**src/rtl/step_risc_core.sv**
```systemverilog
// step_risc_core: 8-bit, four-register multicycle CPU with run/step/halt
// control, a program-load port, a tick prescaler and a memory-mapped LED byte.
//
// Ports:
//   CLK_12MHz    system clock
//   RESET        synchronous active-high reset (memory contents survive it)
//   run          level, free-run on ticks
//   step         one-clock pulse, executes one instruction while run=0
//   load_we/load_addr/load_data  program-load write, honoured only while stopped
//   dbg_sel      register select for dbg_reg (0=A .. 3=D)
//   led          copy of mem[IO_ADDR]
//   halted       HALT executed
//   busy         an instruction is in progress
//   pc_dbg       current PC
//   dbg_reg      selected register (combinational)
//   instr_count  retired instructions, wraps
module step_risc_core #(
  parameter int MEM_AW     = 8,
  parameter int PRESCALE_W = 11,
  parameter int IO_ADDR    = 255
) (
  input  logic              CLK_12MHz,
  input  logic              RESET,
  input  logic              run,
  input  logic              step,
  input  logic              load_we,
  input  logic [MEM_AW-1:0] load_addr,
  input  logic [7:0]        load_data,
  input  logic [1:0]        dbg_sel,
  output logic [7:0]        led,
  output logic              halted,
  output logic              busy,
  output logic [MEM_AW-1:0] pc_dbg,
  output logic [7:0]        dbg_reg,
  output logic [15:0]       instr_count
);

  localparam logic [MEM_AW-1:0] IO_A = MEM_AW'(IO_ADDR);

  typedef enum logic [2:0] {
    S_IDLE, S_FETCH, S_DECODE, S_EXEC, S_WB, S_HALTED
  } state_t;

  state_t            state;
  logic [MEM_AW-1:0] pc;
  logic [7:0]        ir, rrd, rrs, rrt, res;
  logic [7:0]        rf [4];
  logic [7:0]        mem [2**MEM_AW];
  logic [7:0]        pc_ext;
  logic              tick;
  logic              load_wr, store_wr;
  logic [MEM_AW-1:0] rs_addr;

  // Prescaler: tick on count==0, or every clock when the width is zero.
  if (PRESCALE_W == 0) begin : g_nopre
    assign tick = 1'b1;
  end else begin : g_pre
    logic [PRESCALE_W-1:0] presc;
    always_ff @(posedge CLK_12MHz) begin
      if (RESET) presc <= '0;
      else       presc <= presc + 1'b1;
    end
    assign tick = (presc == '0);
  end

  assign rs_addr = rrs[MEM_AW-1:0];

  always_comb begin
    pc_ext             = '0;
    pc_ext[MEM_AW-1:0] = pc;
  end

  // Loads only while the core is parked; a store is the EXECUTE-tick of op 3.
  assign load_wr  = load_we && ((state == S_IDLE && !run) || state == S_HALTED);
  assign store_wr = !RESET && tick && state == S_EXEC && ir[7:4] == 4'h3;

  // Memory is kept out of the reset path so its contents survive RESET.
  always_ff @(posedge CLK_12MHz) begin
    if (load_wr)       mem[load_addr] <= load_data;
    else if (store_wr) mem[rs_addr]   <= rrd;
  end

  assign pc_dbg  = pc;
  assign dbg_reg = rf[dbg_sel];

  always_ff @(posedge CLK_12MHz) begin
    if (RESET) begin
      state       <= S_IDLE;
      pc          <= '0;
      ir          <= '0;
      rrd         <= '0;
      rrs         <= '0;
      rrt         <= '0;
      res         <= '0;
      led         <= '0;
      halted      <= 1'b0;
      busy        <= 1'b0;
      instr_count <= '0;
      for (int i = 0; i < 4; i++) rf[i] <= '0;
    end else begin
      if (load_wr && load_addr == IO_A) led <= load_data;
      case (state)
        S_IDLE: begin
          // run wins over step; a step start is not tied to a tick.
          if ((run && tick) || (!run && step)) begin
            state <= S_FETCH;
            busy  <= 1'b1;
          end
        end
        S_FETCH: if (tick) begin
          ir    <= mem[pc];
          pc    <= pc + 1'b1;
          state <= S_DECODE;
        end
        S_DECODE: if (tick) begin
          rrd   <= rf[ir[3:2]];
          rrs   <= rf[ir[1:0]];
          rrt   <= rf[ir[5:4]];
          state <= S_EXEC;
        end
        S_EXEC: if (tick) begin
          state <= S_WB;
          case (ir[7:4])
            4'h0: res <= rrd + rrs;
            4'h1: res <= rrd - rrs;
            4'h2: res <= mem[rs_addr];
            4'h3: begin
              if (rs_addr == IO_A) led <= rrd;
              state       <= S_IDLE;
              busy        <= 1'b0;
              instr_count <= instr_count + 1'b1;
            end
            4'h4: begin
              if (rrs == 8'h00 || rrs[7]) pc <= rrd[MEM_AW-1:0];
              state       <= S_IDLE;
              busy        <= 1'b0;
              instr_count <= instr_count + 1'b1;
            end
            4'h5: begin
              // Link value is the already-incremented PC.
              res <= pc_ext;
              pc  <= rrd[MEM_AW-1:0];
            end
            4'h6: begin
              state       <= S_IDLE;
              busy        <= 1'b0;
              instr_count <= instr_count + 1'b1;
            end
            4'h7: begin
              state       <= S_HALTED;
              halted      <= 1'b1;
              busy        <= 1'b0;
              instr_count <= instr_count + 1'b1;
            end
            default: begin
              if (ir[6]) res <= {rrt[7:4], ir[3:0]};  // LLI
              else       res <= {ir[3:0], rrt[3:0]};  // LUI
            end
          endcase
        end
        S_WB: if (tick) begin
          case (ir[7:4])
            4'h0, 4'h1, 4'h2: rf[ir[3:2]] <= res;
            4'h5:             rf[ir[1:0]] <= res;
            default:          if (ir[7]) rf[ir[5:4]] <= res;
          endcase
          state       <= S_IDLE;
          busy        <= 1'b0;
          instr_count <= instr_count + 1'b1;
        end
        S_HALTED: state <= S_HALTED;
        default:  state <= S_IDLE;
      endcase
    end
  end

endmodule
```
**config.mk**
```make
export PLATFORM = asap7
export DESIGN_NAME = step_risc_core
export DESIGN_NICKNAME = d
export VERILOG_FILES = /design/src/rtl/step_risc_core.sv
export SDC_FILE = /design/constraint.sdc
export NUM_CORES = 2
export LEC_CHECK = 0
export ABC_AREA = 1
export BUFFER_PORTS_ARGS = -buffer_cell BUFx2_ASAP7_75t_R
export CAP_MARGIN = 20
export CORE_MARGIN = 1.2
export CORE_UTILIZATION = 50
export CORNER = BC
export DETAILED_ROUTE_END_ITERATION = 12
export PLACE_DENSITY = 0.8
export SLEW_MARGIN = 20
export SYNTH_ARGS = -nofsm -noshare
export SYNTH_HDL_FRONTEND = slang
export SYNTH_SLANG_ARGS = --single-unit
```
**constraint.sdc**
```tcl
# times in ps, capacitances in fF
create_clock -name CLK_12MHz -period 365 [get_ports CLK_12MHz]
set_clock_uncertainty 15 [all_clocks]
set_input_delay 73 -clock CLK_12MHz [delete_from_list [all_inputs] [get_ports CLK_12MHz]]
set_output_delay 73 -clock CLK_12MHz [all_outputs]
set_load 2 [all_outputs]
```
**asap7_excerpts/config.mk**
```make
# From asap7/config.mk (excerpt)
# A value set with ?= is a default, which the design's own settings replace.
export DONT_USE_CELLS          = *x1p*_ASAP7* *xp*_ASAP7*
export DONT_USE_CELLS          += SDF* ICG*
export IO_PLACER_H             ?= M4
export IO_PLACER_V             ?= M5
export MIN_ROUTING_LAYER       ?= M2
export MIN_CLK_ROUTING_LAYER   ?= M4
export MAX_ROUTING_LAYER       ?= M7
```
**asap7_excerpts/tech.lef**
```lef
# From asap7/lef/asap7_tech_1x_201209.lef (excerpt)
LAYER M2
  TYPE ROUTING ;
  DIRECTION HORIZONTAL ;
  WIDTH 0.018 ;
  PITCH 0.045 0.036 ;
END M2
LAYER M3
  TYPE ROUTING ;
  DIRECTION VERTICAL ;
  PITCH 0.036 ;
  WIDTH 0.018 ;
END M3
LAYER M4
  TYPE ROUTING ;
  DIRECTION HORIZONTAL ;
  PITCH 0.048 ;
  WIDTH 0.024 ;
END M4
LAYER M5
  TYPE ROUTING ;
  DIRECTION VERTICAL ;
  PITCH 0.048 ;
  WIDTH 0.024 ;
END M5
LAYER M6
  TYPE ROUTING ;
  DIRECTION HORIZONTAL ;
  PITCH 0.064 ;
  WIDTH 0.032 ;
END M6
LAYER M7
  TYPE ROUTING ;
  DIRECTION VERTICAL ;
  PITCH 0.064 ;
  WIDTH 0.032 ;
  TYPE ROUTING ;
  DIRECTION VERTICAL ;
END M7
# From asap7/lef/asap7sc7p5t_28_R_1x_220121a.lef (excerpt)
SITE asap7sc7p5t
  CLASS CORE ;
  SIZE 0.054 BY 0.270 ;
END asap7sc7p5t
```
**asap7_excerpts/setRC.tcl**
```tcl
# From asap7/setRC.tcl (excerpt)
# Resistance in kohm and capacitance in fF, per um of wire. Final timing uses extracted values instead.
set_layer_rc -layer M2 -resistance 4.62311E-02 -capacitance 1.84542E-01
set_layer_rc -layer M3 -resistance 3.63251E-02 -capacitance 1.53955E-01
set_layer_rc -layer M4 -resistance 2.03083E-02 -capacitance 1.89434E-01
set_layer_rc -layer M5 -resistance 1.93005E-02 -capacitance 1.71593E-01
set_layer_rc -layer M6 -resistance 1.18619E-02 -capacitance 1.76146E-01
set_layer_rc -layer M7 -resistance 1.25311E-02 -capacitance 1.47030E-01
set_wire_rc -signal -resistance 3.23151E-02 -capacitance 1.73323E-01
set_wire_rc -clock -resistance 5.13971E-02 -capacitance 1.44549E-01
```
**asap7_excerpts/cells.lib**
```liberty
/* Parts of the Liberty data used for synthesis and timing (excerpt, values as in the source). It
   holds, for a selection of cell families, the type with the most total area after synthesis. It
   also covers part of the worst setup path after synthesis. Some of that path's arcs have their
   delay table, in full. Of an arc's conditions, only those that set its delay on the path are kept.
   The other tables are samples, cut to their first index points. Units and nominal conditions, the
   same in each file, are given once. Everything else is left out. */
/* asap7/lib/NLDM/asap7sc7p5t_AO_RVT_FF_nldm_211120.lib.gz */
library (asap7sc7p5t_AO_RVT_FF_nldm_211120) {
  delay_model : table_lookup;
  capacitive_load_unit (1,ff);
  leakage_power_unit : "1pW";
  time_unit : "1ps";
  voltage_unit : "1V";
  nom_temperature : 0;
  nom_voltage : 0.77;
  operating_conditions (PVT_0P77V_0C) {
    process : 1;
    temperature : 0;
    voltage : 0.77;
  }
  lu_table_template (delay_template_7x7_x1) {
    variable_1 : input_net_transition;
    variable_2 : total_output_net_capacitance;
  }
  cell (AO21x1_ASAP7_75t_R) {
    area : 0.08748;
    leakage_power () {
      value : 82.0151;
    }
    pin (Y) {
      direction : output;
      function : "(A1 * A2) + (B)";
    }
    pin (A1) {
      direction : input;
      capacitance : 0.620008;
    }
    pin (A2) {
      direction : input;
      capacitance : 0.634173;
    }
    pin (B) {
      direction : input;
      capacitance : 0.634463;
    }
  }
  cell (AOI21x1_ASAP7_75t_R) {
    area : 0.11664;
    pin (Y) {
      direction : output;
      function : "(!A1 * !B) + (!A2 * !B)";
      timing () {
        related_pin : "A1";
        timing_sense : negative_unate;
        timing_type : combinational;
        cell_rise (delay_template_7x7_x1) {
          index_1 ("5, 10, 20, 40, 80, 160, 320");
          index_2 ("0.36, 0.72, 1.44, 2.88, 5.76, 11.52, 23.04");
          values ( \
            "5.96814, 7.00437, 8.97875, 12.7661, 20.1556, 34.7842, 63.9627", \
            "6.90835, 8.06032, 10.0689, 13.8955, 21.3279, 36.0135, 65.1987", \
            "8.19471, 9.52115, 11.8893, 16.1288, 23.6446, 38.3999, 67.5834", \
            "10.0914, 11.7436, 14.5985, 19.5889, 28.0893, 42.9824, 72.2318", \
            "12.8026, 14.9031, 18.5292, 24.7752, 35.0048, 51.9836, 82.2085", \
            "16.9301, 19.694, 24.4606, 32.3027, 45.0723, 65.3918, 100.019", \
            "23.0616, 26.7893, 33.0203, 43.1364, 59.5542, 85.3671, 126.967" \
          );
        }
      }
    }
    pin (A1) {
      direction : input;
      capacitance : 1.23979;
    }
    pin (A2) {
      direction : input;
      capacitance : 1.08977;
    }
    pin (B) {
      direction : input;
      capacitance : 1.24162;
    }
  }
}
/* asap7/lib/NLDM/asap7sc7p5t_INVBUF_RVT_FF_nldm_220122.lib.gz */
library (asap7sc7p5t_INVBUF_RVT_FF_nldm_211120) {
  cell (INVx1_ASAP7_75t_R) {
    area : 0.04374;
    leakage_power () {
      value : 32.6162;
    }
    pin (Y) {
      direction : output;
      function : "!A";
    }
    pin (A) {
      direction : input;
      capacitance : 0.683716;
    }
  }
}
/* asap7/lib/NLDM/asap7sc7p5t_OA_RVT_FF_nldm_211120.lib.gz */
library (asap7sc7p5t_OA_RVT_FF_nldm_211120) {
  lu_table_template (delay_template_7x7_x1) {
    variable_1 : input_net_transition;
    variable_2 : total_output_net_capacitance;
  }
  cell (OAI21x1_ASAP7_75t_R) {
    area : 0.11664;
    leakage_power () {
      value : 91.5746;
    }
    pin (Y) {
      direction : output;
      function : "(!A1 * !A2) + (!B)";
      timing () {
        related_pin : "A2";
        timing_sense : negative_unate;
        timing_type : combinational;
        cell_rise (delay_template_7x7_x1) {
          index_1 ("5, 10, 20, 40, 80, 160, 320");
          index_2 ("0.72, 1.44, 2.88, 5.76, 11.52, 23.04, 46.08");
          values ( \
            "7.62249, 9.5004, 13.1941, 20.5259, 35.1274, 64.3086, 122.646", \
            "8.79694, 10.7015, 14.4116, 21.754, 36.3768, 65.5727, 123.861", \
            "10.6223, 12.7978, 16.8088, 24.1873, 38.8103, 68.0325, 126.366", \
            "13.2696, 15.9262, 20.5735, 28.794, 43.4584, 72.717, 131.206", \
            "17.2274, 20.5181, 26.2519, 36.0986, 52.9224, 82.4706, 140.835", \
            "23.354, 27.4966, 34.5892, 46.7621, 66.4664, 100.974, 160.968", \
            "32.9131, 38.2257, 47.4283, 62.7154, 87.3468, 128.026, 197.173" \
          );
        }
      }
    }
    pin (A1) {
      direction : input;
      capacitance : 1.23921;
    }
    pin (A2) {
      direction : input;
      capacitance : 1.07892;
    }
    pin (B) {
      direction : input;
      capacitance : 1.37889;
    }
  }
}
/* asap7/lib/NLDM/asap7sc7p5t_SIMPLE_RVT_FF_nldm_211120.lib.gz */
library (asap7sc7p5t_SIMPLE_RVT_FF_nldm_250407) {
  lu_table_template (delay_template_7x7) {
    variable_1 : input_net_transition;
    variable_2 : total_output_net_capacitance;
  }
  cell (FAx1_ASAP7_75t_R) {
    area : 0.20412;
    pin (CON) {
      direction : output;
      function : "(!A * !B) + (!A * !CI) + (!B * !CI)";
      timing () {
        related_pin : "B";
        timing_sense : negative_unate;
        timing_type : combinational;
        when : "(!A * CI)";
        cell_rise (delay_template_7x7) {
          index_1 ("5, 10, 20, 40, 80, 160, 320");
          index_2 ("0.72, 1.44, 2.88, 5.76, 11.52, 23.04, 46.08");
          values ( \
            "14.9759, 18.8182, 26.2972, 41.0202, 70.279, 128.663, 245.347", \
            "16.3148, 20.2073, 27.7432, 42.5337, 71.8352, 130.242, 246.927", \
            "19.2649, 23.1567, 30.7468, 45.6211, 74.9843, 133.427, 250.156", \
            "24.4961, 29.095, 36.9912, 51.918, 81.3386, 139.82, 256.619", \
            "31.6941, 37.6216, 47.7828, 64.6741, 94.174, 152.795, 269.568", \
            "41.9526, 49.5705, 62.6041, 84.5851, 119.745, 178.89, 295.66", \
            "57.4258, 66.7997, 83.5005, 111.883, 157.553, 229.452, 348.176" \
          );
        }
      }
    }
    pin (SN) {
      direction : output;
      function : "(A * B * !CI) + (A * !B * CI) + (!A * B * CI) + (!A * !B * !CI)";
    }
    pin (A) {
      direction : input;
      capacitance : 2.04328;
    }
    pin (B) {
      direction : input;
      capacitance : 2.24198;
    }
    pin (CI) {
      direction : input;
      capacitance : 1.65129;
    }
  }
  cell (NAND3x1_ASAP7_75t_R) {
    area : 0.16038;
    cell_leakage_power : 109.163;
    leakage_power () {
      value : 109.163;
    }
    pin (Y) {
      direction : output;
      function : "(!A) + (!B) + (!C)";
    }
    pin (A) {
      direction : input;
      capacitance : 1.42068;
    }
    pin (B) {
      direction : input;
      capacitance : 1.38196;
    }
    pin (C) {
      direction : input;
      capacitance : 1.33341;
    }
  }
}
/* asap7/lib/NLDM/asap7sc7p5t_SEQ_RVT_FF_nldm_220123.lib */
library (asap7sc7p5t_SEQ_RVT_FF_nldm_220123) {
  power_lut_template (passive_power_template_7x1) {
    variable_1 : input_transition_time;
  }
  cell (DFFHQNx1_ASAP7_75t_R) {
    area : 0.2916;
    leakage_power () {
      value : 150.698;
    }
    pin (QN) {
      direction : output;
      function : "IQN";
    }
    pin (CLK) {
      direction : input;
      capacitance : 0.52201;
      internal_power () {
        when : "(!D * !QN)";
        fall_power (passive_power_template_7x1) {
          index_1 ("5, 10");
          values ( \
            "0.729938, 0.724046" \
          );
        }
      }
    }
    pin (D) {
      direction : input;
      capacitance : 0.62135;
    }
    ff (IQN,IQNN) {
      clocked_on : "CLK";
      next_state : "!D";
    }
  }
}
```
# The excerpt's cells in the synthesized netlist
[synth_cells_by_type]
columns = ["cell_type", "n", "area_um2"]
rows = [
  ["DFFHQNx1", 2168, 632.189],
  ["NAND3x1", 2132, 341.930],
  ["OAI21x1", 2782, 324.492],
  ["AO21x1", 2429, 212.489],
  ["AOI21x1", 985, 114.890],
  ["INVx1", 2218, 97.015],
  ["FAx1", 2, 0.408],
  ["other types (33)", 7367, 668.785],
  ["total", 20083, 2392.199],
]

# Cell delays on the worst setup path before layout
# No wires, ideal clock.
[synth_path_start]
path_type = "register to register"
launch_clock_arrival_ps = 0.0
[synth_path_arcs]
columns = ["cell_type", "pins", "edges", "in_slew_ps", "load_fF", "arc_delay_ps", "out_arrival_ps"]
rows = [
  ["DFFHQNx1", "CLK -> QN", "rise -> rise", 0.0, 3.57, 43.2, 43.2],
  ["INVx1", "A -> Y", "rise -> fall", 29.8, 1.73, 12.5, 55.7],
  ["BUFx2", "A -> Y", "fall -> fall", 15.4, 6.29, 23.4, 79.1],
  ["BUFx2", "A -> Y", "fall -> fall", 18.6, 5.77, 23.8, 102.8],
  ["BUFx2", "A -> Y", "fall -> fall", 17.4, 6.63, 24.4, 127.2],
  ["BUFx2", "A -> Y", "fall -> fall", 19.5, 7.56, 26.2, 153.4],
  ["NAND2x1", "A -> Y", "fall -> rise", 21.7, 2.24, 17.4, 170.8],
  ["FAx1", "B -> CON", "rise -> fall", 21.1, 4.38, 31.9, 202.8],
  ["FAx1", "B -> CON", "fall -> rise", 50.9, 3.78, 44.8, 247.6],
  ["AOI21x1", "B -> Y", "rise -> fall", 63.6, 1.08, 13.7, 261.2],
  ["OAI21x1", "A2 -> Y", "fall -> rise", 18.8, 2.00, 14.1, 275.3],
  ["XOR2x2", "A -> Y", "rise -> rise", 18.9, 1.09, 26.6, 302.0],
  ["AOI21x1", "A2 -> Y", "rise -> fall", 8.2, 1.24, 7.7, 309.7],
  ["AOI21x1", "A1 -> Y", "fall -> rise", 18.4, 0.62, 8.9, 318.6],
]
[synth_capture]
arrival_time_ps = 318.6
t_required_ps = 334.7
path_slack_ps = 16.0

==> results.rst <==
.. list-table::
   :header-rows: 1

   * - Metric
     - Value
   * - Worst r2r src
     - g_pre.presc[0]
   * - Port-buffer cells
     - 64
   * - Post-synthesis to final-layout area growth
     - 9.35%
   * - Cells on Worst Hold Path
     - 4
   * - Run status
     - finished with violations
   * - Number of placement rows
     - 255
   * - Mean area per synthesized cell
     - 0.119 sq um
   * - Final slew viol count
     - 0
   * - Tightest Hold Check Type
     - in -> reg
   * - Vias per cell
     - 9.13
   * - Clock net sink count
     - 2168
   * - Most used cell along the critical path
     - BUFx3
   * - Worst supply voltage drop on vdd
     - 9310 uV
   * - Clk Tree Root Cell
     - BUFx16f
   * - RSZ-0062 raised after global routing
     - yes
   * - Core Util, Final
     - 55.0%
   * - Destination of the worst register-to-register timing path
     - mem[229][0]
   * - Overflow left after global routing
     - 0
   * - CTS buffer count
     - 121
   * - Final sum of negative setup slack
     - -4689 ps
   * - Cells after Synth
     - 20100
   * - Starting DRC count in detailed routing
     - 4349
   * - Critical path class
     - reg -> reg
   * - Kind of end point of the critical path
     - register
   * - Portion of the post-synthesis area used by sequential elements
     - 26.4%
   * - Placed instance count
     - 20900
   * - Number of filler cells placed in the layout
     - 21200
   * - Die Height
     - 71.6 microns
   * - Ordered list of cells on the worst path
     - AND2x2 > AND3x1 > NAND2x1 > NOR2x1 > NAND2x2 > NOR2x2 > INVx6 > BUFx3 > BUFx3 > BUFx3 > AO21x2 > BUFx6f > BUFx24 > NAND3x1 > NAND2x1
   * - Synthesized area
     - 2390 sq um
   * - CP Max Fanout
     - 38
   * - Post-route fraction of the period consumed by the critical path
     - 110%
   * - Total power divided by cell area
     - 13300 nW/um^2
   * - Die Width
     - 71.6 microns
   * - Violations in the final reports
     - setup timing
   * - Prevailing post-synth register cell
     - DFFHQNx1
   * - Min-Delay Endpoint
     - instr_count[15]
   * - Footprint of the multi-input gates
     - 1500 sq um
   * - Post-DP HPWL
     - 54700 microns
   * - Number of warnings issued by yosys
     - 1
   * - Final hold violations
     - 0
   * - Core Area
     - 4760 sq um
   * - Most common library cells after synthesis
     - 3209 x NAND2x1, 2782 x OAI21x1, 2429 x AO21x1, 2218 x INVx1, 2168 x DFFHQNx1
   * - Top-area cell type share of the netlist area
     - 26.4%
   * - Die area
     - 5120 sq um
   * - Max stage delay cell, worst path
     - NAND3x1
   * - Flip-flop and latch count after synthesis
     - 2168
   * - Largest delay share family, worst path
     - simple AND/OR/NAND/NOR gates
   * - Longest Clk Path Bufs
     - 4
   * - Largest net degree at the start of global routing
     - 70
   * - Aggregate routed wire length
     - 77900 microns
   * - Startpoint type of the worst setup path
     - register
   * - Clock-pin slew on the worst setup and hold paths
     - 15 ps
   * - Count of non-filler cells in the finished layout
     - 21400
   * - # Max-Cap Violations
     - 0
   * - Net Count, Synth
     - 20100
   * - Clock latency on the worst-skew pair
     - 118 ps
   * - Rel. slew slack
     - 31.8%
   * - CTS tree
     - done
   * - Vias
     - 195000
   * - Synth cell types
     - 40
   * - Largest stage delay on the critical path
     - 45 ps
   * - Via count of the first global-routing pass
     - 166000
   * - Number of antenna repair diodes
     - 0
   * - Aggregate global-route resource usage
     - 17.3%
   * - Top post-synthesis cells by area
     - DFFHQNx1 26%, NAND3x1 14%, OAI21x1 14%, NAND2x1 12%, AO21x1 8.9%
   * - Worst Reg-to-Reg Cells
     - 15
   * - Leakage Power
     - 1930 nW
   * - Slew at the pin with the worst max-slew slack
     - 218 ps
   * - Post-DR wirelength/cell
     - 3.64 microns
   * - Wire length of the first global-routing pass
     - 108000 microns
   * - Number of primary I/O pins
     - 65
   * - Setup slack after placement
     - -18.7 ps
   * - Cell type with the highest aggregate area in the netlist
     - DFFHQNx1
   * - Peak clock frequency supported by timing
     - 2500 MHz
   * - Final Setup Violations
     - 932
   * - Final layout net count
     - 20600
   * - Register-to-register setup slack
     - -35 ps
   * - Critical path data required time
     - 450 ps
   * - Count leader, synth
     - NAND2x1
   * - Antenna Nets Post-Route
     - 0
   * - Maximum level of the CTS H-tree
     - 3
   * - Hold_sp
     - RESET
   * - Ratio of cells with drive above 1 in the final layout
     - 17.8%
   * - Fraction of synthesis flops using an asynchronous set or reset pin
     - 0%
   * - CP Buf/Inv Count
     - 6
   * - Gpl congestion
     - 0.658
   * - Data arrival at the endpoint of the critical path
     - 485 ps
   * - Worst-case hold slack
     - 18.9 ps
   * - DRC Markers
     - 0
   * - Post-route minimum period
     - 400 ps
   * - Footprint of the flip-flops and latches
     - 632 sq um
   * - Final setup slack of the worst path
     - -34.9 ps
   * - Initial cell density of the core
     - 50.3%
   * - Pre-antenna DRT Iters
     - 8
through the flow:
stage / total power, W / area, sq um
6_report: 0.0347 / 2620
5_1_grt: 0.0351 / 2620
4_1_cts: 0.0340 / 2570
3_5_place_dp: 0.0252 / 2490
3_3_place_gp: 0.0251 / 2490
2_1_floorplan: 0.0220 / 2390
sequential cells by signal, summed over array words and instances (netlist names), 11 cells and up:
signal and count:
rf 32, g_pre.presc 11, instr_count 16, mem 2048
logic make-up (layout without fill, tap and decap cells):
kind of cell / after synthesis / in the layout / synth area share [%]
AO/OA/AOI/OAI: 7178 / 7178 / 32.1
XOR/XNOR: 19 / 19 / 0.127
adder cells (fa/ha/maj): 2 / 2 / 0.0171
buffers and inverters: 4281 / 4822 / 11.1
flip-flops: 2168 / 2168 / 26.4
AND/OR/NAND/NOR: 6435 / 6435 / 30.2
power breakdown:
group	internal (W)	leakage, nW	switching (W)
clock	0.00551	70.3	0.00361
combinational	0.00583	1500	0.00993
sequential	0.00956	358	0.000290
total	0.0209	1930	0.0138
cells in the final DEF, fill, tap and decap left out, types with 136 or more instances in the layout:
| master | count |
|---|---|
| BUFx24 | 136 |
| NAND2x1 | 3181 |
| NOR2x1 | 656 |
| INVx1 | 2200 |
| BUFx6f | 949 |
| AND2x2 | 230 |
| OA21x2 | 625 |
| OAI21x1 | 2782 |
| BUFx3 | 1096 |
| DFFHQNx1 | 2157 |
| AO21x1 | 2420 |
| AOI21x1 | 985 |
| NAND3x1 | 2096 |
worst register-to-register path: stages, from the launching register on:
cell      delay, ps
DFFHQNx1         40
AND2x2           17
AND3x1           18
NAND2x1           8
NOR2x1           15
NAND2x2          12
NOR2x2           16
INVx6            10
BUFx3            20
BUFx3            18
BUFx3            17
AO21x2           23
BUFx6f           19
BUFx24           27
NAND3x1         112
NAND2x1           9
worst max path at each step:
| stage | start | to | slack (ps) | depth (start not counted) |
|---|---|---|---|---|
| finish | g_pre.presc[0] | mem[229][0] | -35 | 15 |
| global route | g_pre.presc[1] | mem[239][0] | -28 | 15 |
| CTS | pc_dbg[1] | ir[7] | 0.5 | 15 |
| detailed placement | RESET | mem[42][7] | -19 | 14 |
| global placement | g_pre.presc[1] | mem[42][6] | -16 | 16 |
| floorplan | rrs[0] | res[5] | 16 | 13 |
repair_timing:
item                       4_1_cts  5_1_grt
hold buffers                    37        0
cloned                           3       53
hold endpoints to repair        37        0
setup buffers                   38      137
gates resized for setup         67      374
pin swaps                       15      118
setup endpoints to repair      970     1727
per-layer routing:
metal | track usage [%] | routed length (microns) | part of all wire (%)
M2 | 36.1 | 20200 | 26
M3 | 34.5 | 36700 | 47
M4 | 7.95 | 16400 | 21
M5 | 5.65 | 4210 | 5.4
M6 | 0.175 | 198 | 0.25
M7 | 0.276 | 182 | 0.23
cell type report:
class,instances,share of cell area (%)
Clock inverter,27,0.136
Multi-Input combinational cell,13600,57.4
Timing Repair Buffer,2358,11.0
Tap cell,767,0.855
Timing Repair inverter,4,0.0156
Clock buffer,193,2.55
Sequential cell,2168,24.2
Inverter,2240,3.81
(Power assumes the default switching activity.)
